[src/rtl/external_device_pkg.sv]
// Shared definitions for the external device DMA: FSM state encoding and
// the 16-bit Galois LFSR used to fill the storage.
package external_device_pkg;

    typedef enum logic [1:0] {
        ST_REFILL,
        ST_IDLE,
        ST_FIRE,
        ST_XFER
    } state_t;

    localparam int LFSR_W = 16;
    localparam logic [LFSR_W-1:0] LFSR_MASK = 16'hB400;

    function automatic logic [LFSR_W-1:0] lfsr_next(input logic [LFSR_W-1:0] v);
        return (v >> 1) ^ (v[0] ? LFSR_MASK : '0);
    endfunction

endpackage

[src/rtl/ext_lfsr16.sv]
// 16-bit Galois LFSR; loads the seed on reset and advances once per step.
module ext_lfsr16
    import external_device_pkg::*;
(
    input  logic              clk,
    input  logic              reset,
    input  logic              step,
    input  logic [LFSR_W-1:0] seed,
    output logic [LFSR_W-1:0] value
);

    always_ff @(posedge clk) begin
        if (reset) begin
            value <= seed;
        end else if (step) begin
            value <= lfsr_next(value);
        end
    end

endmodule

[src/rtl/external_device_dma.sv]
// External device model: refills its block storage from an LFSR, raises a
// periodic interrupt, and serves registered block reads to a CPU/DMA master.
module external_device_dma
    import external_device_pkg::*;
#(
    parameter int          WORD_SIZE     = 16,
    parameter int          BLOCK_WORDS   = 4,
    parameter int          NUM_BLOCKS    = 3,
    parameter int          FIRE_INTERVAL = 20,
    parameter int          IRQ_HOLD      = 5,
    parameter logic [15:0] LFSR_SEED     = 16'hACE1,
    localparam int         OFS_W  = ($clog2(NUM_BLOCKS + 1) > 1) ? $clog2(NUM_BLOCKS + 1) : 1,
    localparam int         DATA_W = BLOCK_WORDS * WORD_SIZE
) (
    input  logic              clk,
    input  logic              reset,
    input  logic [OFS_W-1:0]  offset,
    input  logic              rd_en,
    output logic [DATA_W-1:0] data,
    output logic              data_valid,
    output logic              rd_err,
    output logic              interrupt,
    input  logic              int_ack,
    input  logic              xfer_done,
    output logic              busy,
    output logic [7:0]        missed_count
);

    localparam int WRD_W   = (BLOCK_WORDS > 1) ? $clog2(BLOCK_WORDS) : 1;
    localparam int BLK_W   = (NUM_BLOCKS > 1) ? $clog2(NUM_BLOCKS) : 1;
    localparam int CNT_MAX = (FIRE_INTERVAL > IRQ_HOLD) ? FIRE_INTERVAL : IRQ_HOLD;
    localparam int CNT_W   = $clog2(CNT_MAX + 1);

    state_t            state, next_state;
    logic [CNT_W-1:0]  cnt;
    logic [BLK_W-1:0]  blk;
    logic [WRD_W-1:0]  wrd;
    logic [LFSR_W-1:0] lfsr_value;
    logic [DATA_W-1:0] storage [NUM_BLOCKS];
    logic              refill_last, idle_last, hold_last, rd_ok;

    ext_lfsr16 u_lfsr (
        .clk   (clk),
        .reset (reset),
        .step  (state == ST_REFILL),
        .seed  (LFSR_SEED),
        .value (lfsr_value)
    );

    assign refill_last = (blk == BLK_W'(NUM_BLOCKS - 1)) && (wrd == WRD_W'(BLOCK_WORDS - 1));
    assign idle_last   = (cnt == CNT_W'(FIRE_INTERVAL - 1));
    assign hold_last   = (cnt == CNT_W'(IRQ_HOLD - 1));
    assign rd_ok       = (state != ST_REFILL) && (offset < OFS_W'(NUM_BLOCKS));
    assign busy        = (state == ST_REFILL) || (state == ST_XFER);

    always_ff @(posedge clk) begin
        if (reset) begin
            state <= ST_REFILL;
        end else begin
            state <= next_state;
        end
    end

    always_comb begin
        next_state = state;
        case (state)
            ST_REFILL: if (refill_last) next_state = ST_IDLE;
            ST_IDLE:   if (idle_last) next_state = ST_FIRE;
            // acknowledge takes priority over hold expiry
            ST_FIRE: begin
                if (int_ack) begin
                    next_state = ST_XFER;
                end else if (hold_last) begin
                    next_state = ST_IDLE;
                end
            end
            ST_XFER:   if (xfer_done) next_state = ST_REFILL;
            default:   next_state = ST_REFILL;
        endcase
    end

    always_ff @(posedge clk) begin
        if (reset) begin
            cnt          <= '0;
            blk          <= '0;
            wrd          <= '0;
            missed_count <= '0;
            interrupt    <= 1'b0;
        end else begin
            interrupt <= (next_state == ST_FIRE);
            if ((next_state != state) || ((state != ST_IDLE) && (state != ST_FIRE))) begin
                cnt <= '0;
            end else begin
                cnt <= cnt + 1'b1;
            end
            if (state != ST_REFILL || refill_last) begin
                blk <= '0;
                wrd <= '0;
            end else if (wrd == WRD_W'(BLOCK_WORDS - 1)) begin
                wrd <= '0;
                blk <= blk + 1'b1;
            end else begin
                wrd <= wrd + 1'b1;
            end
            if (state == ST_FIRE && !int_ack && hold_last && missed_count != 8'hFF) begin
                missed_count <= missed_count + 8'd1;
            end
        end
    end

    always_ff @(posedge clk) begin
        if (state == ST_REFILL) begin
            storage[blk][wrd * WORD_SIZE +: WORD_SIZE] <= WORD_SIZE'(lfsr_value);
        end
    end

    always_ff @(posedge clk) begin
        if (reset) begin
            data       <= '0;
            data_valid <= 1'b0;
            rd_err     <= 1'b0;
        end else begin
            data_valid <= rd_en && rd_ok;
            rd_err     <= rd_en && !rd_ok;
            if (rd_en && rd_ok) begin
                data <= storage[offset[BLK_W-1:0]];
            end
        end
    end

endmodule

[config.mk]
export PLATFORM = ihp-sg13g2
export DESIGN_NAME = external_device_dma
export DESIGN_NICKNAME = d
export VERILOG_FILES = /design/src/rtl/external_device_pkg.sv /design/src/rtl/ext_lfsr16.sv /design/src/rtl/external_device_dma.sv
export SDC_FILE = /design/constraint.sdc
export NUM_CORES = 1
export LEC_CHECK = 0
export BUFFER_PORTS_ARGS = -buffer_cell sg13g2_buf_2
export CAP_MARGIN = 10
export CORE_UTILIZATION = 50
export DETAILED_ROUTE_END_ITERATION = 7
export PLACE_DENSITY = 0.7
export SYNTH_ARGS = -nofsm -noshare
export SYNTH_HDL_FRONTEND = slang
export SYNTH_HIERARCHICAL = 1
export SYNTH_SLANG_ARGS = --single-unit
[constraint.sdc]
create_clock -name clk -period 1.5 [get_ports clk]
set_clock_uncertainty 0.2 [all_clocks]
set_input_delay 0 -clock clk [delete_from_list [all_inputs] [get_ports clk]]
set_output_delay 0 -clock clk [all_outputs]
set_load 0.02 [all_outputs]
==> results.cfg, run 1 <==
[status]
status = finished clean

[routing]
wl_metal3_mm = 18.1
via_per_inst = 5.45
wl_per_cell_um = 26.2
wl_metal4_um = 587
wl_metal2_mm = 23.0
wl_mm = 41.7
drc = 0
vias = 8681
drt_iter0_markers = 293
ant_nets = 0
first_pass_iters = 7

[sta]
fin_crit_ps = 1420
rsz0062_at_grt = false
setup-tns-final_ps = 0
setup_viol = 0
whs_ps = 20.9
slew_headroom = 0.884
hold_violations = 0
tightestPinTransition_ps = 290
drv_fanout = 0
clock.fmax_ghz = 0.707
report.final.slew_viol_count = 0
final.period_utilization = 0.944

[yosys]
netlist_area_sq_um = 24700
netlist.area_leader.share = 0.583
synth_seq_cells = 294
syn_avg_cell_area_sq_um = 22.6
syn_inst = 1094
yosys_warnings = 4
synth_common_cells = 326 x mux2_1, 294 x dfrbpq_1, 160 x nand2_1
seq_area_frac_synth = 0.583
synth-main-ff-cell = dfrbpq_1
synth_most_common_cell = mux2_1
netlist_top_cells_area = dfrbpq_1 58%, mux2_1 24%, nand2_1 4.7%
synth.distinct_cells = 35
synth.largest_area_cell = dfrbpq_1

[floorplan]
die_h_um = 257
core_sq_um = 48600
pin_count = 83
initial_core_util = 0.508
num_rows = 58
die_x_um = 257
die-area_sq_um = 66200
taps = 0

[finish]
drive_above_1_share = 0.127
n_antenna_cell = 0
final_nets = 1598
syn_to_final_growth_pct = 22.1
design_area_sq_um = 30200
finalNonFillerCells = 1593

[global_route]
grt_usage = 0.0841
grt_pass1_vias = 9425
antenna_found_initial = 0
grt_remaining_overflow = 0
grt_max_degree = 9
grt_first_pass_wirelength_mm = 65.4

[pwr]
power_mw = 20.7
p_leak_nw = 1370
powerDensity_nw_per_um2 = 686
ir_worst_vdd_v = 0.0100

[critical_path]
critical_path_required_ps = 1470
cp-start-kind = flop
worstSetupPathType = reg2reg
critical_path_arrival_ps = 1390
end_kind = flop
cp_max_fo = 8

[cts]
clk_pin_slew_worst_paths_ps = 30
clockBufferDepth = 3
tritoncts = done
cts_buffers = 46
clkLatencyLatePin_ps = 310
htree_levels = 3
cts_root_buf = buf_8
cts.sinks = 294

[place]
gp_congestion = 0.459
detailed_place_hpwl_mm = 30.9
placed_cell_area_sq_um = 27900
dp_cells = 1527
portBuffers = 82

[flow_run]
cap_violations = 0

[worst_hold_path]
hold_path_class = in2reg
[where the power goes]
group / switching, mW / internal (mW)
Combinational: 0.645 / 1.04
Clock: 2.28 / 4.30
Sequential: 0.391 / 12.0
Total: 3.31 / 17.4
[per-layer routing]
metal / up-vias / global-route usage / share of wire
Metal5: - / 0 / 0.00031
Metal4: 4 / 0.000393 / 0.014
Metal3: 109 / 0.135 / 0.43
Metal2: 3888 / 0.208 / 0.55
Metal1: 4680 / - / -
[worst max-delay path, stage by stage (launching register included)]
cell and delay (ps):
dfrbpq_2 200, or2_1 150, buf_2 100, nand3_1 60, buf_2 180, buf_1 200, nand2_1 90, a21oi_1 90
[state kept, by name, summed over array words and instances, names as in the netlist]
| signal | count |
|---|---|
| blk | 2 |
| cnt | 5 |
| data | 64 |
| data_valid | 1 |
| interrupt | 1 |
| missed_count | 8 |
| rd_err | 1 |
| state | 2 |
| storage | 192 |
| u_lfsr/value | 16 |
| wrd | 2 |
[timing repair]
action / CTS / global route
setup endpoints to repair: 8 / 46
hold buffers: 14 / 0
setup buffers: 2 / 0
resized for setup: 1 / 8
pin swaps: 1 / 1
endpoints found under the hold margin: 51 / 0
[per-stage QoR]
| step | setup WS [ps] | utilization |
|---|---|---|
| final | 84.7 | 0.620 |
| after global routing | 2.65 | 0.620 |
| after CTS | 23.3 | 0.620 |
| after detailed placement | -130 | 0.573 |
| after global placement | 64.6 | 0.573 |
| after floorplan | 179 | - |
[cell families (layout without fill, tap and decap cells)]
| logic type | Yosys count | after routing | synth area share |
|---|---|---|---|
| flip-flops | 294 | 294 | 0.583 |
| AO/OA/AOI/OAI | 106 | 106 | 0.0391 |
| XOR/XNOR | 7 | 7 | 0.00411 |
| AND/OR/NAND/NOR | 250 | 250 | 0.0831 |
| other | 3 | 310 | 0.000881 |
| multiplexers | 326 | 326 | 0.239 |
| buffers and inverters | 108 | 300 | 0.0505 |
[placed cells by master (no fill, tap or decap), types with 13 or more instances in the layout]
| cell type | Yosys | layout |
|---|---|---|
| o21ai_1 | 16 | 16 |
| dlygate4sd3_1 | 0 | 14 |
| mux2_1 | 326 | 326 |
| buf_4 | 15 | 15 |
| buf_8 | 10 | 19 |
| nor2_1 | 13 | 13 |
| buf_16 | 4 | 41 |
| dfrbpq_1 | 294 | 293 |
| a21oi_1 | 88 | 88 |
| tiehi | 2 | 302 |
| buf_2 | 28 | 111 |
| buf_1 | 41 | 89 |
| nor2b_1 | 19 | 19 |
| nand2_1 | 160 | 160 |
[layout make-up]
cell class                      count  area [sq um]
Timing Repair Buffer              240          2380
Multi-Input combinational cell    689          9040
Fill cell                        2321         18500
Sequential cell                   294         14400
Inverter                           10          59.9
Tie cell                          310          2250
Clock buffer                       49          2030
Clock inverter                      1          7.26
[worst paths after layout]
| kind | start | to | slack [ps] | cells past startpoint |
|---|---|---|---|---|
| min reg2reg | data[13]$_SDFFE_PP0P_ | data[13]$_SDFFE_PP0P_ | 90 | 2 |
| max reg2reg | state[0]$_SDFF_PP0_ | data[41]$_SDFFE_PP0P_ | 80 | 7 |
| min | reset | state[1]$_SDFF_PP0_ | 20 | 5 |
| max | state[0]$_SDFF_PP0_ | data[41]$_SDFFE_PP0P_ | 80 | 7 |
Power figures use the tool's default switching activity.
==> run 2: changes to the inputs <==
--- a/config.mk
+++ b/config.mk
@@ -8,6 +8,7 @@
 export BUFFER_PORTS_ARGS = -buffer_cell sg13g2_buf_2
 export CAP_MARGIN = 10
 export CORE_UTILIZATION = 50
+export CTS_BUF_LIST = sg13g2_buf_8
 export DETAILED_ROUTE_END_ITERATION = 7
 export PLACE_DENSITY = 0.7
 export SYNTH_ARGS = -nofsm -noshare
==> results.cfg, run 2 (synthesis results as in run 1) <==
[routing]
wl_per_cell_um = 26.1
drc = 0
drt_iter0_markers = 298
wl_metal4_um = 239
vias = 8663
wl_metal3_mm = 18.3
wl_metal2_mm = 23.0
first_pass_iters = 4
via_per_inst = 5.44
ant_nets = 0
wl_mm = 41.6

[finish]
final_nets = 1598
final_common_cell = mux2_1
design_area_sq_um = 29300
syn_to_final_growth_pct = 18.5
nFillCells = 2408
layout_common_cells = 326 x mux2_1, 302 x tiehi, 292 x dfrbpq_1, 160 x nand2_1, 112 x buf_2
largest_reg_flops = 192
regMostFlops = storage
drive_above_1_share = 0.129
reg_top3 = storage (192), data (64), u_lfsr/value (16)
n_antenna_cell = 0

[sta]
report.final.slew_viol_count = 0
drv_fanout = 0
fin_crit_ps = 1410
tightestPinTransition_ps = 294
final.period_utilization = 0.942
setup-tns-final_ps = 0
clock.fmax_ghz = 0.708
setup_viol = 0
slew_headroom = 0.883
hold_violations = 0

[cts]
htree_levels = 3
cts_buffers = 46
clkLatencyLatePin_ps = 290
tritoncts = done
cts_root_buf = buf_8
clk_pin_slew_worst_paths_ps = 30
clockBufferDepth = 3
cts.sinks = 294

[critical_path]
worstSetupPathType = reg2reg
cpPeakStageDelay_ps = 250
end_kind = flop
critical_path_required_ps = 1470
cp_max_fo = 7
worst-path-buf-inv = 1
crit_top_cell = and2_1
cp_top_family = simple AND/OR/NAND/NOR gates
slowest_stage = and2_1
path_cells = nor2b_1, and2_1, and2_1, buf_1, mux2_1
critical_path_arrival_ps = 1380
cp-start-kind = flop

[floorplan]
num_rows = 58
core_sq_um = 48600
die_x_um = 257
initial_core_util = 0.508
pin_count = 83
taps = 0
die_h_um = 257
die-area_sq_um = 66200

[pwr]
pwr-share-seq = 0.672
switching_share = 0.162
p_leak_nw = 1390
power_frac_comb = 0.091
clkPwrFrac = 0.237
powerDensity_nw_per_um2 = 630
internal-power_mw = 15.5
ir_worst_vdd_v = 0.0108
p_sw_mw = 2.98

[place]
gp_congestion = 0.459
placed_cell_area_sq_um = 27900
portBuffers = 82
detailed_place_hpwl_mm = 30.9

[flow_run]
cap_violations = 0

[status]
status = finished clean

[global_route]
grt_first_pass_wirelength_mm = 65.1
grt_remaining_overflow = 0
grt_max_degree = 9
grt_usage = 0.0836
antenna_found_initial = 0
grt_pass1_vias = 9378

[worst_hold_path]
hold_path_class = in2reg
## run 2: power by group through the flow
stage / clock network, mW / logic (mW) / registers, mW
2_1_floorplan: 0 / 1.40 / 12.3
3_3_place_gp: 0 / 1.62 / 12.5
3_5_place_dp: 0 / 1.64 / 12.5
4_1_cts: 4.42 / 1.69 / 12.4
5_1_grt: 4.72 / 1.85 / 12.5
6_report: 4.36 / 1.68 / 12.4
## run 2: what timing repair did
item                                    CTS  global route
setup buffers                             2             1
hold endpoints to repair                 45             0
pin swaps                                 1             1
hold buffers                             13             0
endpoints found under the setup margin    8            57
gates resized for setup                   1            10
## run 2: final cells by class
type                            instances  area [sq um]  area share
Sequential cell                       294         14400       0.492
Multi-Input combinational cell        689          9040       0.309
Timing Repair Buffer                  240          2370      0.0810
Tie cell                              310          2250      0.0768
Clock buffer                           49          1160      0.0395
Inverter                               10          59.9     0.00204
Clock inverter                          1          7.26    0.000248
## run 2: path summary, 6_finish.rpt
| path | depth (start not counted) | to | slack [ps] | start |
|---|---|---|---|---|
| worst max-delay path | 5 | storage[1][62]$_DFFE_PP_ | 90 | blk[0]$_SDFFE_PP0P_ |
| worst min register to register | 2 | data[13]$_SDFFE_PP0P_ | 100 | data[13]$_SDFFE_PP0P_ |
| worst max register to register | 5 | storage[1][62]$_DFFE_PP_ | 90 | blk[0]$_SDFFE_PP0P_ |
| worst min-delay path | 5 | data[2]$_SDFFE_PP0P_ | 40 | offset[0] |
## run 2: per-layer routing
layer   global-route usage  up-vias  part of all wire
Metal1                   -     4676                 -
Metal5                   0        -                 0
Metal3               0.137       68              0.44
Metal2               0.204     3919              0.55
Metal4            0.000131        0            0.0058
## run 2: tightest hold or removal path, stage by stage
cell	delay, ps
buf_2	130
mux2_1	150
mux2_1	110
nand2_1	40
a21oi_1	60
## run 2: per-stage QoR
stage | worst slack [ps] | std cells | power, mW | hold WS, ps | utilization
3_3_place_gp | 64.6 | 1526 | 14.1 | -15.6 | 0.573
2_1_floorplan | 179 | 1401 | 13.7 | -118 | -
6_report | 87.0 | 1593 | 18.4 | 37.9 | 0.602
3_5_place_dp | -130 | 1527 | 14.2 | -18.7 | 0.573
4_1_cts | 19.4 | 1592 | 18.5 | 11.2 | 0.602
5_1_grt | -2.90 | 1593 | 19.0 | 35.7 | 0.602
